$ cat src/rtl/reservation_station_pkg.sv
// Shared types for the reservation station: operation names, issue payloads,
// dispatch payload, CDB broadcast and the internal per-entry record.
package reservation_station_pkg;

   localparam int unsigned XLEN  = 32;
   localparam int unsigned TAG_W = 6;

   typedef enum logic [3:0] {
      I_ADD, I_SUB, I_AND, I_OR, I_XOR, I_SLT, I_BEQ, I_BNE, I_LW, I_SW, I_NOP
   } instr_name_e;

   typedef struct packed {
      logic [TAG_W-1:0] src1;
      logic [TAG_W-1:0] src2;
      logic [TAG_W-1:0] dest;
   } src_dest_t;

   typedef struct packed {
      logic [XLEN-1:0]  address;
      logic [XLEN-1:0]  immediate;
      instr_name_e      instr_name;
      logic [XLEN-1:0]  src1_val;
      logic [XLEN-1:0]  src2_val;
      logic [TAG_W-1:0] dest;
   } rs_entry_t;

   typedef struct packed {
      logic             valid;
      logic [TAG_W-1:0] tag;
      logic [XLEN-1:0]  data;
   } cdb_t;

   typedef struct packed {
      logic                  valid;
      logic [XLEN-1:0]       address;
      logic [XLEN-1:0]       immediate;
      instr_name_e           instr_name;
      logic [TAG_W-1:0]      dest;
      logic [1:0][TAG_W-1:0] tag;
      logic [1:0][XLEN-1:0]  val;
      logic [1:0]            rdy;
   } rs_slot_t;

   // Capture a CDB result into any waiting source of a valid slot.
   function automatic rs_slot_t slot_snoop(input rs_slot_t s, input cdb_t cdb);
      rs_slot_t r;
      r = s;
      for (int k = 0; k < 2; k++) begin
         if (r.valid && !r.rdy[k] && cdb.valid && (r.tag[k] == cdb.tag)) begin
            r.rdy[k] = 1'b1;
            r.val[k] = cdb.data;
         end
      end
      return r;
   endfunction

endpackage

$ cat src/rtl/reservation_station_select.sv
// Priority picker: index of the lowest-numbered ready entry plus a found flag.
module rs_select #(
   parameter int unsigned DEPTH = 8,
   parameter int unsigned IDX_W = $clog2(DEPTH)
) (
   input  logic [DEPTH-1:0] ready,
   output logic [IDX_W-1:0] idx,
   output logic             found
);

   // Scanning downward lets the lowest ready index win.
   always_comb begin
      idx   = '0;
      found = 1'b0;
      for (int i = int'(DEPTH) - 1; i >= 0; i--) begin
         if (ready[i]) begin
            idx   = IDX_W'(i);
            found = 1'b1;
         end
      end
   end

endmodule

$ cat src/rtl/reservation_station.sv
// Collapsing-queue reservation station: two-wide insert, CDB snoop,
// oldest-ready dispatch with compaction, flush and fullness report.
module reservation_station #(
   parameter int unsigned XLEN  = 32,
   parameter int unsigned DEPTH = 8,
   parameter int unsigned TAG_W = 6
) (
   input  logic                                   clk,
   input  logic                                   reset,
   input  logic                                   flush,
   input  logic                                   in_valid      [2],
   input  logic [XLEN-1:0]                        in_address    [2],
   input  logic [XLEN-1:0]                        in_immediate  [2],
   input  reservation_station_pkg::instr_name_e   in_instr_name [2],
   input  reservation_station_pkg::src_dest_t     in_regs       [2],
   input  logic [XLEN-1:0]                        in_src_val    [2][2],
   input  logic                                   in_src_rdy    [2][2],
   input  logic                                   cdb_valid,
   input  logic [TAG_W-1:0]                       cdb_tag,
   input  logic [XLEN-1:0]                        cdb_data,
   output logic                                   full,
   output logic                                   out_valid,
   input  logic                                   out_ready,
   output reservation_station_pkg::rs_entry_t     out_entry
);

   import reservation_station_pkg::*;

   localparam int unsigned IDX_W = $clog2(DEPTH);
   localparam int unsigned CNT_W = $clog2(DEPTH + 1);

   rs_slot_t         entries  [DEPTH];
   rs_slot_t         snp      [DEPTH];
   rs_slot_t         upper    [DEPTH];
   rs_slot_t         nxt      [DEPTH];
   rs_slot_t         incoming [2];
   logic             ins_ok   [2];
   logic [CNT_W-1:0] count;
   logic [CNT_W-1:0] nxt_count;
   logic [DEPTH-1:0] ready;
   logic [IDX_W-1:0] sel;
   logic             found;
   logic             dispatch;
   cdb_t             cdb;
   int               pos0;
   int               pos1;

   assign cdb = '{valid: cdb_valid, tag: cdb_tag, data: cdb_data};

   always_comb begin
      for (int i = 0; i < int'(DEPTH); i++) begin
         ready[i] = entries[i].valid & (&entries[i].rdy);
      end
   end

   rs_select #(.DEPTH(DEPTH), .IDX_W(IDX_W)) u_select (
      .ready (ready),
      .idx   (sel),
      .found (found)
   );

   // Dispatch port is driven straight from the registered entries.
   always_comb begin
      out_valid = found & ~flush;
      out_entry = '0;
      for (int i = 0; i < int'(DEPTH); i++) begin
         if (IDX_W'(i) == sel) begin
            out_entry.address    = entries[i].address;
            out_entry.immediate  = entries[i].immediate;
            out_entry.instr_name = entries[i].instr_name;
            out_entry.src1_val   = entries[i].val[0];
            out_entry.src2_val   = entries[i].val[1];
            out_entry.dest       = entries[i].dest;
         end
      end
   end

   // Incoming slots pick up a same-cycle CDB result before being stored.
   always_comb begin
      for (int k = 0; k < 2; k++) begin
         incoming[k]            = '0;
         incoming[k].valid      = 1'b1;
         incoming[k].address    = in_address[k];
         incoming[k].immediate  = in_immediate[k];
         incoming[k].instr_name = in_instr_name[k];
         incoming[k].dest       = in_regs[k].dest;
         incoming[k].tag[0]     = in_regs[k].src1;
         incoming[k].tag[1]     = in_regs[k].src2;
         incoming[k].val[0]     = in_src_val[k][0];
         incoming[k].val[1]     = in_src_val[k][1];
         incoming[k].rdy[0]     = in_src_rdy[k][0];
         incoming[k].rdy[1]     = in_src_rdy[k][1];
         incoming[k]            = slot_snoop(incoming[k], cdb);
      end
   end

   // Next state: snoop, close the gap left by a dispatch, then append inserts.
   always_comb begin
      dispatch = out_valid & out_ready;
      for (int i = 0; i < int'(DEPTH); i++) begin
         snp[i] = slot_snoop(entries[i], cdb);
      end
      for (int i = 0; i < int'(DEPTH) - 1; i++) begin
         upper[i] = snp[i + 1];
      end
      upper[DEPTH-1] = '0;
      for (int i = 0; i < int'(DEPTH); i++) begin
         nxt[i] = (dispatch && (i >= int'(sel))) ? upper[i] : snp[i];
      end

      pos0      = int'(count) - int'(dispatch);
      ins_ok[0] = in_valid[0] && (pos0 < int'(DEPTH));
      pos1      = pos0 + int'(ins_ok[0]);
      ins_ok[1] = in_valid[1] && (pos1 < int'(DEPTH));
      for (int i = 0; i < int'(DEPTH); i++) begin
         if (ins_ok[0] && (i == pos0)) nxt[i] = incoming[0];
         if (ins_ok[1] && (i == pos1)) nxt[i] = incoming[1];
      end
      nxt_count = CNT_W'(pos1 + int'(ins_ok[1]));

      if (flush) begin
         for (int i = 0; i < int'(DEPTH); i++) begin
            nxt[i] = '0;
         end
         nxt_count = '0;
      end
   end

   always_ff @(posedge clk) begin
      if (!reset) begin
         count <= '0;
         full  <= 1'b0;
         for (int i = 0; i < int'(DEPTH); i++) begin
            entries[i] <= '0;
         end
      end else begin
         count <= nxt_count;
         full  <= int'(nxt_count) > (int'(DEPTH) - 2);
         for (int i = 0; i < int'(DEPTH); i++) begin
            entries[i] <= nxt[i];
         end
      end
   end

   // An issuer that ignores full loses the overflowing slot.
   always_ff @(posedge clk) begin
      if (reset && !flush) begin
         a_no_overflow: assert (!(in_valid[0] && !ins_ok[0]) && !(in_valid[1] && !ins_ok[1]));
      end
   end

endmodule

$ cat config.mk
export PLATFORM = ihp-sg13g2
export DESIGN_NAME = reservation_station
export DESIGN_NICKNAME = d
export VERILOG_FILES = /design/src/rtl/reservation_station_pkg.sv /design/src/rtl/reservation_station_select.sv /design/src/rtl/reservation_station.sv
export SDC_FILE = /design/constraint.sdc
export NUM_CORES = 2
export LEC_CHECK = 0
export BUFFER_PORTS_ARGS = -buffer_cell sg13g2_buf_4
export CAP_MARGIN = 10
export CORE_MARGIN = 17
export CORE_UTILIZATION = 55
export CTS_BUF_LIST = sg13g2_buf_8
export DETAILED_ROUTE_END_ITERATION = 7
export MAX_ROUTING_LAYER = Metal4
export PLACE_DENSITY_LB_ADDON = 0.1
export SKIP_CTS_REPAIR_TIMING = 1
export SLEW_MARGIN = 20
export SYNTH_ARGS = -nofsm -noshare
export SYNTH_HDL_FRONTEND = slang
export SYNTH_SLANG_ARGS = --single-unit
$ cat constraint.sdc
create_clock -name clk -period 1.9 [get_ports clk]
set_input_delay 0.38 -clock clk [delete_from_list [all_inputs] [get_ports clk]]
set_output_delay 0.38 -clock clk [all_outputs]
set_load 0.005 [all_outputs]
After elaboration in Yosys (flattened, before gate mapping)

Memories as Yosys holds them, arrays and structs flattened.
Cells that the tools add are included.

Memories kept: 1
Logic and storage cells: 288
Bits of input ports: 349
Output and inout port bits: 140
Register bits after elaboration: 5
RAM bits: 1224

Mux-type cells: 100
Bitwise logic cells: 19
Reductions and logical operators: 112
Eq/ne operators: 41
Add/sub/neg operators: 3
Magnitude comparators: 10

Memories:

| name    | depth | bits a word | read ports | clocked after memory_dff | wr ports | line                      | text |
|---|---|---|---|---|---|---|---|
| entries | 8     | 153         | 8          | 0                        | 8        | reservation_station.sv:32 | `rs_slot_t entries [DEPTH];` |

Operators by type and width:

| cell                 | number |
|---|---|
| $mux W153            | 32 |
| $mux W1224           | 1 |
| $mux W138            | 8 |
| $mux W32             | 20 |
| $eq A6 B6 Y1         | 20 |
| $logic_and A1 B1 Y1  | 81 |
| $logic_not A32 Y1    | 2 |
| $mux W1              | 30 |
| $eq A4 B6 Y1 const A | 4 |
| $mux W3              | 8 |
| $eq A4 B5 Y1 const A | 4 |
| $logic_not A1 Y1     | 20 |
| $reduce_and A2 Y1    | 8 |
| $eq A3 B3 Y1 const A | 4 |
| $eq A3 B6 Y1 const A | 2 |
| $and A1 B1 Y1        | 10 |
| $eq A3 B5 Y1 const A | 2 |
| $ge A3 B3 Y1 const A | 3 |
| $or A1 B1 Y1         | 8 |
| $add A5 B2 Y6        | 1 |
| $eq A2 B3 Y1 const A | 2 |
| $eq A2 B6 Y1 const A | 1 |
| $ge A1 B3 Y1 const A | 2 |
| $ge A2 B3 Y1 const A | 2 |
| 10 further kinds     | 10 |

Logic depth before layout (Yosys ltp)

An unclocked memory read counts as a cell.

Word-level depth: 23
Mapped depth: 19
Mapped depth without buffers: 8

Hierarchy

From an unflattened synthesis, not the netlist that was laid out.

Cells, all modules: 11050
Area, all modules: 155808.1 um2

Modules (own cells, without submodules):

| module              | cells an instance | times used | seq. area each (um2) | area an instance (um2) |
|---|---|---|---|---|
| reservation_station | 11034             | 1          | 60207.2              | 155653.9 |
| rs_select           | 16                | 1          | 0.0                  | 154.2 |

Least setup slack after synthesis

No wires, ideal clock.

Kind: input port to flip-flop
Start point: in flush
End point: mem entries[0][418] (netlist bit)
Arrival time: 1.862 ns
Slack: -0.100 ns
Path buffers: 8
Required time: 1.762 ns
Cell stages on the path: 15
Library setup time: 0.138 ns
Cell sequence: buf_2 > nand2b_1 > buf_1 > buf_2 > and3_1 > nor4_2 > and2_1 > buf_4 > and3_2 > buf_8 > a21oi_2 > buf_8 > buf_16 > buf_8 > a221oi_1

RTL lines:

| element     | line                      | text |
|---|---|---|
| from (decl) | reservation_station.sv:10 | `input logic flush,` |
| to (decl)   | reservation_station.sv:32 |  |

==> qor.csv <==
metric,value,unit
combPwrFrac,14.7,%
worstSkewPairLatency,0.55,ns
worstMarginPinSlew,0.5883,ns
finalSetupViolCount,1367,
cp_top_family,buffers and inverters,
die_area,0.3575,mm^2
skew,0.05028,ns
area_growth,31.50,%
ys_ff_latch,1229,
first_iter_violations,14480,
slew_headroom,76.54,%
wire_per_inst,40.45,um
pwr-share-seq,59.2,%
finalCritPeriodShare,149.3,%
p_clk_share,26.1,%
max-cap-violations,0,
ff2ff_setup_slack,-0.71,ns
grt_max_degree,17,
fillers,14310,
numCtsBuffers,204,
synth_top_area_cell,dfrbpq_1,
drive_gt1_share,18.57,%
clk_pin_slew_worst_paths,0.04,ns
dp_hpwl,508400,um
grt-ovfl-total,0,
cts_buffer_depth,4,
cts_root_buf,buf_8,
design.core.area,0.3153,mm^2
synth-seq-area-share,34.43,%
finish.net_count,16320,
io_pins,489,
final_max_slew_viol_count,0,
num_vias,116600,
max_freq,0.3526,GHz
finalCriticalPeriod,2.836,ns
drt-pass1-iter-count,6,
hold_violations,0,
path_max_fanout,4,
crit_path_cell_trace,"nand3_1, buf_4, buf_1, o21ai_1, a21oi_2, buf_8, nor2_2, buf_2, buf_16, buf_16, a22oi_1, o21ai_1, buf_2, buf_8",
gp_congestion,0.7357,
netlist_area,0.1749,mm^2
ir_worst_vdd,6.952,mV
total_power,60.71,mW
hold_path_depth,3,
crit_required,1.52,ns
fin_cells,15990,
violations,"fanout limit, setup timing",
synth.distinct_cells,38,
cp_slowest_stage_delay,0.29,ns
fin_ws,-0.9359,ns
tritoncts,built,
crit_buf_inv,8,
synth_common_cells,"dfrbpq_1, nand2_1, o21ai_1",
end_kind,output pin,
switchingPower,12.91,mW
cts_sinks,1229,
path_depth,14,
status,"finished, violations left",
cpMaxStageDelayCell,o21ai_1,
antenna_found_initial,4,
fanout_violations,2,
initial_core_util,55.47,%
grt_pass1_vias,106400,
powerDensity,264.0,mW/mm^2
critPathArrivalTime,2.46,ns
yosysMostFrequentCell,dfrbpq_1,
h-tree-depth,5,
synth_warnings,1,
row_count,148,
grt_pass1_wl,906300,um
hold_class,in -> reg,
yosys.area.top_type_share,34.43,%
rsz0062_at_grt,true,
antenna_left,0,
crit_type,reg -> out,
p_int,47.79,mW
synthFlopType,dfrbpq_1,
avgSynthCellArea,13.91,um^2
die_x,597.9,um
portBuffers,488,
post-route-drc-count,0,
grt.total_usage,30.25,%
dp.cells,15510,
critical_path.startpoint_type,flip-flop,
nWellTaps,0,
p_leak,7279,nW
r2r_cells,17,
viasPerCell,7.289,
synth_area_leaders,"dfrbpq_1, mux2_1, a221oi_1, nand2_1, o21ai_1",
switching_share,21.27,%
fp.dieH,597.9,um
routed_wl,646800,um
syn-instance-count,12580,
-- through the flow --
step           hold WS (ns)  util, %  setup slack, ns  TNS [ns]  cell area [um^2]
2_1_floorplan        0.2888        -         -0.03371    -1.521            184200
3_3_place_gp         0.2990    68.75          -0.6706   -499.88            216700
3_5_place_dp         0.3054    68.77          -0.7391   -590.47            216800
4_1_cts            -0.05043    70.35           -1.272   -600.26            221800
5_1_grt           -0.002572    72.95           -1.097   -800.58            230000
6_report            0.09453    72.95          -0.9359   -686.59            230000
-- placed cells by master (no fill, tap or decap), types with 573 or more instances in the layout --
cell | synthesis | routed
a221oi_1 | 868 | 868
mux2_1 | 820 | 819
nand3_1 | 877 | 877
buf_8 | 154 | 1133
inv_1 | 769 | 776
nand2_1 | 1159 | 1082
nor3_1 | 778 | 777
nor2_1 | 824 | 777
buf_1 | 842 | 1148
dfrbpq_1 | 1229 | 1221
tiehi | 1 | 1229
buf_4 | 247 | 883
a22oi_1 | 682 | 682
o21ai_1 | 911 | 911
a21oi_1 | 623 | 573
-- cell families after synthesis --
group | share of synthesized area [%]
other | 0.004151
flip-flops | 34.43
buffers and inverters | 13.28
AO/OA/AOI/OAI | 19.88
AND/OR/NAND/NOR | 22.86
XOR/XNOR | 1.038
multiplexers | 8.509
-- path summary, 6_finish.rpt --
path | from | endpoint
worst max-delay path | entries[1][611] | out_entry[107]
worst min-delay path | in_instr_name[1] | entries[0][85]
worst max register to register | entries[1][458] | entries[1][126]
worst min register to register | entries[1][259] | entries[1][259]
-- power groups by stage --
stage               sequential [mW]  clock (mW)  combinational, mW
floorplan                      36.2           0               4.24
global placement               36.3           0               8.06
detailed placement             36.3           0               8.20
CTS                            35.9        15.4               8.24
global route                   35.9        16.5               9.34
finish                         35.9        15.9               8.92
-- layer usage --
metal   track usage, %  routed length (um)  up-vias
Metal1               -                   -    51130
Metal2           50.64              266000    54620
Metal3           35.88              290200    10810
Metal4           2.907               90610        0
Metal5               -                   0        -
-- worst min-delay path, stage by stage --
cell	delay (ns)
buf_4	0.10
nand2_1	0.05
a21oi_1	0.06
-- layout make-up --
class	instances	area [um^2]	share of cell area [%]
multi-input combinational	8740	92210	40.09
clock buffer	209	4930	2.144
clock inverter	8	48.99	0.02130
inverter	770	4193	1.823
tie	1229	8920	3.878
antenna	6	32.66	0.01420
sequential	1229	60220	26.19
timing repair buffer	3799	59430	25.84
-- sequential cells by signal, indices dropped and copies added (netlist names) --
register and cells:
count 4, full 1, entries 1224
(Power assumes the default switching activity.)
